File: config.mk
export PLATFORM = asap7
export DESIGN_NAME = encoder_m
export DESIGN_NICKNAME = d
export VERILOG_FILES = /design/src/rtl/encoder_m.sv
export SDC_FILE = /design/constraint.sdc
export NUM_CORES = 1
export LEC_CHECK = 0
export ABC_AREA = 1
export BUFFER_PORTS_ARGS = -buffer_cell BUFx2_ASAP7_75t_R
export CORE_UTILIZATION = 50
export CORNER = WC
export CTS_CLUSTER_SIZE = 20
export DETAILED_ROUTE_END_ITERATION = 10
export PLACE_DENSITY = 0.76
export RECOVER_POWER = 50
export SKIP_LAST_GASP = 1
export SLEW_MARGIN = 10
export SYNTH_ARGS = -nofsm -noshare
export SYNTH_HDL_FRONTEND = slang
export SYNTH_SLANG_ARGS = --single-unit
File: constraint.sdc
# times in ps, capacitances in fF
create_clock -name clk -period 590 [get_ports clk]
set_input_delay 88.5 -clock clk [delete_from_list [all_inputs] [get_ports clk]]
set_output_delay 88.5 -clock clk [all_outputs]
set_load 10 [all_outputs]
File: src/rtl/encoder_m.sv
// Generic valid/ready FIFO: DEPTH entries, head word presented combinationally.
// Latency: a word pushed at edge N is at the head after edge N when the FIFO was empty.
// Backpressure: push_rdy deasserts when full, regardless of pop_rdy; held low during reset.
module fifo #(
    parameter int W     = 32,
    parameter int DEPTH = 2
) (
    input  logic         clk,
    input  logic         rst_n,
    input  logic         push_vld,
    output logic         push_rdy,
    input  logic [W-1:0] push_dat,
    output logic         pop_vld,
    input  logic         pop_rdy,
    output logic [W-1:0] pop_dat
);
    localparam int AW = (DEPTH > 1) ? $clog2(DEPTH) : 1;
    localparam int CW = $clog2(DEPTH + 1);

    logic [W-1:0]  mem [DEPTH];
    logic [AW-1:0] wr_ptr, rd_ptr;
    logic [CW-1:0] count;
    logic          push, pop;

    function automatic logic [AW-1:0] ptr_inc(input logic [AW-1:0] p);
        return (p == AW'(DEPTH - 1)) ? '0 : p + AW'(1);
    endfunction

    assign push_rdy = rst_n && (count < CW'(DEPTH));
    assign pop_vld  = (count != '0);
    assign pop_dat  = pop_vld ? mem[rd_ptr] : '0;
    assign push     = push_vld && push_rdy;
    assign pop      = pop_vld && pop_rdy;

    always_ff @(posedge clk or negedge rst_n) begin
        if (!rst_n) begin
            wr_ptr <= '0;
            rd_ptr <= '0;
            count  <= '0;
        end else begin
            if (push) wr_ptr <= ptr_inc(wr_ptr);
            if (pop)  rd_ptr <= ptr_inc(rd_ptr);
            if (push && !pop)      count <= count + CW'(1);
            else if (pop && !push) count <= count - CW'(1);
        end
    end

    // Storage carries no reset: pop_dat is masked to zero whenever count is zero.
    always_ff @(posedge clk) begin
        if (push) mem[wr_ptr] <= push_dat;
    end
endmodule

// LEGv8 instruction encoder: field set in, 32-bit encoded word out via a 2-entry FIFO.
// Latency: word visible at the output the cycle after acceptance; err pulses the cycle after a reject.
// Backpressure: in_ready = FIFO not full (independent of out_ready); rejects still handshake.
module encoder_m (
    input  logic        clk,
    input  logic        rst_n,
    input  logic        in_valid,
    output logic        in_ready,
    input  logic [3:0]  op,
    input  logic [4:0]  rd,
    input  logic [4:0]  rn,
    input  logic [4:0]  rm,
    input  logic [31:0] imm,
    input  logic [1:0]  hw,
    output logic        out_valid,
    input  logic        out_ready,
    output logic [31:0] instruction,
    output logic        err
);
    typedef enum logic [3:0] {
        OP_B, OP_BL, OP_CBZ, OP_CBNZ, OP_LDUR, OP_STUR, OP_ADD, OP_SUB,
        OP_AND, OP_ORR, OP_ADDI, OP_SUBI, OP_ANDI, OP_ORRI, OP_MOVK, OP_ILL
    } op_e;

    typedef struct packed {
        op_e         op;
        logic [4:0]  rd;
        logic [4:0]  rn;
        logic [4:0]  rm;
        logic [31:0] imm;
        logic [1:0]  hw;
    } req_t;

    req_t        req_dat;
    logic [31:0] enc_dat;
    logic        bad, accept, enc_vld;

    // True when v, read as two's complement, fits in a signed field of the given width.
    function automatic logic fits_s(input logic [31:0] v, input int bits);
        logic signed [31:0] hi;
        hi = $signed(v) >>> (bits - 1);
        return (hi == '0) || (hi == '1);
    endfunction

    assign req_dat = '{op: op_e'(op), rd: rd, rn: rn, rm: rm, imm: imm, hw: hw};

    always_comb begin
        enc_dat = '0;
        bad     = 1'b0;
        case (req_dat.op)
            OP_B, OP_BL: begin
                enc_dat = {(req_dat.op == OP_BL) ? 6'b100101 : 6'b000101, req_dat.imm[25:0]};
                bad     = !fits_s(req_dat.imm, 26);
            end
            OP_CBZ, OP_CBNZ: begin
                enc_dat = {7'b1011010, req_dat.op == OP_CBNZ, req_dat.imm[18:0], req_dat.rd};
                bad     = !fits_s(req_dat.imm, 19);
            end
            OP_LDUR, OP_STUR: begin
                enc_dat = {9'b111110000, req_dat.op == OP_LDUR, 1'b0, req_dat.imm[8:0],
                           2'b00, req_dat.rn, req_dat.rd};
                bad     = !fits_s(req_dat.imm, 9);
            end
            OP_ADD: enc_dat = {11'b10001011000, req_dat.rm, 6'd0, req_dat.rn, req_dat.rd};
            OP_SUB: enc_dat = {11'b11001011000, req_dat.rm, 6'd0, req_dat.rn, req_dat.rd};
            OP_AND: enc_dat = {11'b10001010000, req_dat.rm, 6'd0, req_dat.rn, req_dat.rd};
            OP_ORR: enc_dat = {11'b10101010000, req_dat.rm, 6'd0, req_dat.rn, req_dat.rd};
            OP_ADDI, OP_SUBI, OP_ANDI, OP_ORRI: begin
                case (req_dat.op)
                    OP_ADDI: enc_dat[31:22] = 10'b1001000100;
                    OP_SUBI: enc_dat[31:22] = 10'b1101000100;
                    OP_ANDI: enc_dat[31:22] = 10'b1001001000;
                    default: enc_dat[31:22] = 10'b1011001000;
                endcase
                enc_dat[21:0] = {req_dat.imm[11:0], req_dat.rn, req_dat.rd};
                bad           = !fits_s(req_dat.imm, 12);
            end
            OP_MOVK: begin
                enc_dat = {9'b111100101, req_dat.hw, req_dat.imm[15:0], req_dat.rd};
                bad     = (req_dat.imm[31:16] != '0);
            end
            default: bad = 1'b1;
        endcase
    end

    assign accept  = in_valid && in_ready;
    assign enc_vld = in_valid && !bad;

    always_ff @(posedge clk or negedge rst_n) begin
        if (!rst_n) err <= 1'b0;
        else        err <= accept && bad;
    end

    fifo #(.W(32), .DEPTH(2)) u_fifo (
        .clk      (clk),
        .rst_n    (rst_n),
        .push_vld (enc_vld),
        .push_rdy (in_ready),
        .push_dat (enc_dat),
        .pop_vld  (out_valid),
        .pop_rdy  (out_ready),
        .pop_dat  (instruction)
    );
endmodule

==> qor.csv, run 1 <==
stage;metric;value;unit
run_status;status;finished clean;
setup_path;largest incremental delay on the critical path;121;ps
sta;Max-Slew Margin vs Limit;14.8;%
routing;via/cell ratio;7.02;
sta;Max Clock Freq;1.75;GHz
final_layout;Nets;744;
synthesis;Synth cell types;31;
synthesis;Primary FF master, synth;DFFHQNx1;
final_layout;share of layout cells above drive strength 1;32.7;%
power;PD cells;8580;nW/µm²
sta;minimum period implied by the final worst setup slack;571;ps
setup_path;worst setup path start;u_fifo.count[0];
setup_path;element type at the critical path end;primary output;
sta;final hold vios;0;
setup_path;CP arrival;483;ps
routing;Post-DRT Antenna Nets;0;
synthesis;sequential fraction of the synthesis area;27.1;%
routing;Initial DRC Count;86;
clock_tree;# Post-CTS Setup Buffers;0;
sta;worst slew pin tran;273;ps
clock_tree;Max Root-Sink Buffers;2;
global_routing;GRT Util Overall;9.31;%
routing;First-pass DRT Iterations;4;
setup_path;RR Startpoint;u_fifo.count[1];
synthesis;combinational family with the most area after synthesis;simple AND/OR/NAND/NOR gates;
final_layout;Design Area, Final;84.5;µm²
die;Initial Utilization;51.0;%
place;worst slack, placed;50.3;ps
sta;final setup fails;0;
final_layout;fillers;819;
setup_path;CP required;501;ps
synthesis;cell taking the most area after synthesis;DFFHQNx1;
synthesis;yosys warns;1;
setup_path;FF-to-FF End;u_fifo.mem[0][20];
routing;M2 WL;559;µm
synthesis;Synth Instances;607;
place;GPL Wtd Cong;0.579;
sta;fin. max-slew vios;0;
synthesis;simple-gate portion of the synthesized area;34.2;%
clock_tree;clk root buf;BUFx4;
global_routing;largest net degree at the start of global routing;65;
clock_tree;CTS tree;built;
synthesis;synthesized cell area;75.9;µm²
die;area of the die;205;µm²
place;Placed Instances;765;
routing;WL final;1.53;mm
final_layout;diode count;0;
setup_path;FF-to-FF path depth;5;
routing;max layer used;M5;
clock_tree;Sink Count;69;
setup_path;Max FO, Critical Path;34;
synthesis;XOR/XNOR Fraction of Synth Area;0.634;%
hold_path;Hold Crit Class;primary input to asynchronous set/reset pin;
run;total of max-cap violations;0;
clock_tree;clk slew on worst S/H paths;37;ps
setup_path;Reg2Reg Setup Slack;119;ps
final_layout;Area Growth Syn to Fin;11.3;%
place;Area after DPL;83.1;µm²
synthesis;top cells by area, synth;DFFHQNx1 25%, NAND3x1 14%, OAI21x1 11%, NAND2x1 9.0%, OA21x2 8.9%;
clock_tree;Worst-Skew Late Latency;92;ps
power;worst vdd ir;2560;µV
setup_path;Crit path top cell by count;OA21x2;
routing;Routed wire per std cell;1.96;µm
final_layout;final std cells w/o fill;781;
routing;via count;5479;
clock_tree;H-Tree Depth;3;
global_routing;first-pass GRT wire length;2.53;mm
synthesis;Yosys reg bits;69;
die;Die Y;14.3;µm
setup_path;Crit Path Category;register to primary output;
power;Pleak;857;nW
routing;DR WL M4;158;µm
setup_path;slowest CP cell;DFFASRHQNx1;
place;post-detail-place hpwl;1.17;mm
setup_path;CP Cell Sequence;NAND2x1, BUFx4, OA21x2, OA21x2, BUFx2;
synthesis;average cell area after synthesis;0.125;µm²
die;row count;45;
sta;period utilization;96.9;%
synthesis;area fraction in compound gates after synthesis;28.0;%
sta;Clock Skews;7.19;ps
sta;Setup TNS;0;ps
synthesis;share of async-settable or async-resettable flops after synthesis;7.25;%
clock_tree;Num CTS Buffers;9;
sta;RSZ-0062 raised after global routing;no;
setup_path;worst setup path endpoint;instruction[23];
routing;M3 WL;762;µm
place;port buffer count;91;
synthesis;Adder-Cell Fraction of Synth Area;0;%
global_routing;vias in the first global route;5421;
die;I/O Pins;92;
die;core box area;149;µm²
power;total power;0.000726;W
sta;setup slack after layout;18.6;ps
global_routing;grt ovf;0;
routing;detailed-route DRC error count;0;
die;die width;14.3;µm
setup_path;CP Launch Type;register;
synthesis;top-area cell type share of the netlist area;24.6;%
cell usage after synthesis, types with 9 or more instances:
cell,n
NOR2x1,24
AND3x1,11
OA21x2,66
NAND2x1,78
AO22x1,11
AO221x1,14
INVx1,82
AND2x2,9
NAND3x1,67
OAI21x1,71
DFFHQNx1,64
BUFx2,30
NAND2x2,20
repair_timing:
action                     CTS  global route
hold endpoints to repair     5             0
gates resized for setup      0             1
setup endpoints to repair    0            13
hold buffers                 1             0
critical path, delay by kind of cell (launching register included):
kind / cells / cell delay (ps)
compound gates: 2 / 84
buf+inv: 2 / 137
flops: 1 / 121
simple gates: 1 / 32
through the flow:
| stage | utilization (%) | hold slack (ps) |
|---|---|---|
| 6_report | 56.8 | 7.38 |
| 5_1_grt | 56.8 | 2.40 |
| 4_1_cts | 56.9 | 6.84 |
| 3_5_place_dp | 55.8 | 87.3 |
| 3_3_place_gp | 55.8 | 86.9 |
| 2_1_floorplan | - | 60.3 |
registers in the layout (all words and copies together), names as in the netlist:
register       count
u_fifo.wr_ptr      1
err                1
u_fifo.mem        64
u_fifo.count       2
u_fifo.rd_ptr      1
worst min-delay path by stage:
stage | from | to | slack, ps
after floorplan | rst_n | err | 60
after global placement | rst_n | u_fifo.rd_ptr | 87
after detailed placement | rst_n | u_fifo.rd_ptr | 87
after CTS | rst_n | u_fifo.count[1] | 7
after global routing | rst_n | u_fifo.count[1] | 2
final | rst_n | u_fifo.count[1] | 7
final cells by class:
cell class,instances,area [µm²],share of cell area [%]
multi-input cells,410,47.7,56.4
flip-flops and latches,69,20.6,24.3
repair buffers,109,8.21,9.71
inverters,83,3.70,4.38
well taps,90,2.62,3.10
clock buffers,12,1.36,1.60
clock inverters,3,0.219,0.259
tie cells,5,0.219,0.259
routing by layer:
layer  track usage [%]  up-vias
M1                   -     2183
M6                   0        0
M4                3.08       56
M3                19.2      314
M5                2.45        0
M7                   0        -
M2                20.4     2926
power breakdown:
part           total (W)  switching (W)  internal, W
clock          0.0000723      0.0000388    0.0000334
combinational   0.000437       0.000293     0.000143
sequential      0.000216      0.0000153     0.000201
placed cells by master (no fill, tap or decap), types with 14 or more instances in the layout:
cell type / n
BUFx2: 104
INVx1: 80
NAND2x1: 79
OAI21x1: 71
NAND3x1: 67
OA21x2: 66
DFFHQNx1: 64
NOR2x1: 24
NAND2x2: 19
AO221x1: 14
kinds of logic after synthesis:
| kind of cell | Yosys count |
|---|---|
| other cells | 1 |
| compound gates | 184 |
| buf+inv | 127 |
| flops | 69 |
| simple gates | 223 |
| xor+xnor | 3 |
(Power assumes the default switching activity.)
==> run 2: changes to the inputs <==
- ABC_AREA: 1 -> unset
- PLACE_DENSITY: 0.76 -> 0.77
==> run 2 against run 1 <==
- utilization down 0.75 points
- non-clock buffer count up 2
- synthesized cell count down 10%
- register-to-register slack worse by 7 ps
==> qor.csv, run 2 <==
stage;metric;value;unit
run_status;status;finished clean;
sta;fin. max-slew vios;0;
final_layout;max reg flops;64;
final_layout;Area Growth Syn to Fin;9.24;%
sta;final hold vios;0;
final_layout;diode count;0;
die;Die Y;13.6;µm
place;post-detail-place hpwl;1.13;mm
die;core box area;131;µm²
sta;worst slew pin tran;237;ps
routing;via count;5364;
routing;Routed wire per std cell;2.19;µm
die;I/O Pins;92;
die;row count;42;
sta;RSZ-0062 raised after global routing;no;
hold_path;Hold Crit Class;primary input to asynchronous set/reset pin;
sta;Max-Slew Margin vs Limit;26.1;%
die;area of the die;185;µm²
clock_tree;Num CTS Buffers;9;
final_layout;fillers;722;
synthesis;synthesized cell area;67.2;µm²
clock_tree;# Post-CTS Setup Buffers;0;
clock_tree;Max Root-Sink Buffers;2;
sta;Setup TNS;0;ps
global_routing;vias in the first global route;4810;
routing;Post-DRT Antenna Nets;0;
clock_tree;CTS tree;built;
final_layout;Most flops, register;u_fifo.mem;
final_layout;share of layout cells above drive strength 1;38.4;%
clock_tree;clk slew on worst S/H paths;35;ps
routing;WL final;1.49;mm
power;Pleak;766;nW
place;worst slack, placed;51.1;ps
sta;minimum period implied by the final worst setup slack;554;ps
synthesis;average cell area after synthesis;0.123;µm²
synthesis;Primary FF master, synth;DFFHQNx1;
place;GPL Wtd Cong;0.581;
routing;via/cell ratio;7.88;
routing;DR WL M4;179;µm
power;total power;0.000772;W
routing;M2 WL;542;µm
routing;First-pass DRT Iterations;4;
routing;detailed-route DRC error count;0;
final_layout;most common cell after layout, fill and taps aside;BUFx2;
sta;period utilization;93.9;%
die;Initial Utilization;51.3;%
setup_path;CP arrival;465;ps
global_routing;grt ovf;0;
place;Placed Instances;664;
synthesis;cell taking the most area after synthesis;DFFHQNx1;
final_layout;Nets;649;
final_layout;most frequent cells in the layout;110 x BUFx2, 71 x AOI21x1, 64 x DFFHQNx1;
sta;setup slack after layout;36.1;ps
global_routing;largest net degree at the start of global routing;41;
synthesis;top cells by area, synth;DFFHQNx1 28%, AOI21x1 12%, AND4x1 9.1%, BUFx2 7.6%, OA211x2 5.7%;
final_layout;final std cells w/o fill;681;
setup_path;element type at the critical path end;primary output;
synthesis;most frequent cell after synthesis;AOI21x1;
synthesis;most frequent cells after synthesis;71 x AOI21x1, 70 x BUFx2, 64 x DFFHQNx1;
setup_path;Max FO, Critical Path;29;
routing;M3 WL;699;µm
sta;final setup fails;0;
sta;Clock Skews;7.17;ps
sta;Max Clock Freq;1.81;GHz
setup_path;CP Launch Type;register;
clock_tree;Sink Count;69;
setup_path;Crit Path Category;register to primary output;
power;worst vdd ir;4360;µV
synthesis;Synth Instances;545;
synthesis;Yosys reg bits;69;
place;port buffer count;91;
routing;Initial DRC Count;128;
clock_tree;H-Tree Depth;3;
sta;Worst Hold Slack;9.80;ps
synthesis;top-area cell type share of the netlist area;27.8;%
global_routing;GRT Util Overall;10.1;%
clock_tree;clk root buf;BUFx4;
clock_tree;Worst-Skew Late Latency;92;ps
power;PD cells;10500;nW/µm²
run;total of max-cap violations;0;
global_routing;first-pass GRT wire length;2.34;mm
die;die width;13.6;µm
synthesis;sequential fraction of the synthesis area;30.6;%
synthesis;Synth cell types;33;
setup_path;CP required;501;ps
synthesis;yosys warns;1;
final_layout;biggest regs;u_fifo.mem x64, u_fifo.count x2;
synthesis;share of async-settable or async-resettable flops after synthesis;7.25;%
==> run 2: cell types whose count changed in the layout (fill, tap and decap cells not counted), sizes merged, moves of 15 or more <==
cell	previous run	this run
INV	86	48
OA211	0	33
OA21	66	15
NAND3	67	0
OAI21	71	0
AO21	4	24
NOR2	24	4
AND2	9	24
AOI21	7	71
AND4	2	62
NAND2	98	38
==> run 2: kinds of logic after synthesis <==
family | after synthesis | synth area share [%]
flip-flops | 69 | 30.6
AO/OA/AOI/OAI | 180 | 32.1
XOR/XNOR | 6 | 1.43
AND/OR/NAND/NOR | 162 | 23.3
other | 1 | 0.0651
buffers and inverters | 127 | 12.6
==> run 2: layout make-up <==
type | instances | area [µm²] | share of cell area, %
multi-input combinational | 348 | 38.2 | 52.0
sequential | 69 | 20.6 | 28.0
timing repair buffer | 111 | 8.19 | 11.2
tap | 84 | 2.45 | 3.34
inverter | 48 | 2.10 | 2.86
clock buffer | 16 | 1.74 | 2.36
tie | 5 | 0.219 | 0.298
==> run 2: worst paths after layout <==
| path | from | slack, ps | end | cells past startpoint |
|---|---|---|---|---|
| setup / recovery | u_fifo.count[0] | 36 | instruction[21] | 4 |
| hold / removal | rst_n | 10 | u_fifo.count[0] | 2 |
| setup reg to reg | u_fifo.count[1] | 113 | u_fifo.mem[0][18] | 5 |
| hold reg to reg | u_fifo.mem[1][27] | 78 | u_fifo.mem[1][27] | 1 |
| max in group asynchronous | rst_n | 559 | u_fifo.rd_ptr | 2 |
| min in group clk | out_ready | 32 | u_fifo.count[1] | 3 |
==> run 2: critical path: stages (launching register included) <==
cell and delay, ps:
DFFASRHQNx1 116, NAND2x1 56, BUFx3 74, OA211x2 58, BUFx2 60
==> run 2: repair_timing <==
item,4_1_cts,5_1_grt
gates resized for setup,0,0
hold buffers,1,0
endpoints found under the hold margin,5,0
==> run 2: report_power, final <==
part / switching [W] / internal [W]
registers: 0.0000409 / 0.000208
logic: 0.000291 / 0.000154
clock network: 0.0000366 / 0.0000400
total: 0.000369 / 0.000403
==> run 2: metrics by stage <==
step / utilization [%] / cell area [µm²]
after floorplan: - / 67.4
after global placement: 54.7 / 71.7
after detailed placement: 54.7 / 71.7
after CTS: 56.1 / 73.5
after global routing: 56.0 / 73.4
final: 56.0 / 73.4
==> run 2: per-layer routing <==
metal | share of wire [%] | track usage [%] | up-vias
M1 | - | - | 2053
M2 | 36 | 23.3 | 2835
M3 | 47 | 19.1 | 408
M4 | 12 | 3.05 | 68
M5 | 4.7 | 3.86 | 0
M6 | 0 | 0 | 0
M7 | 0 | 0 | -
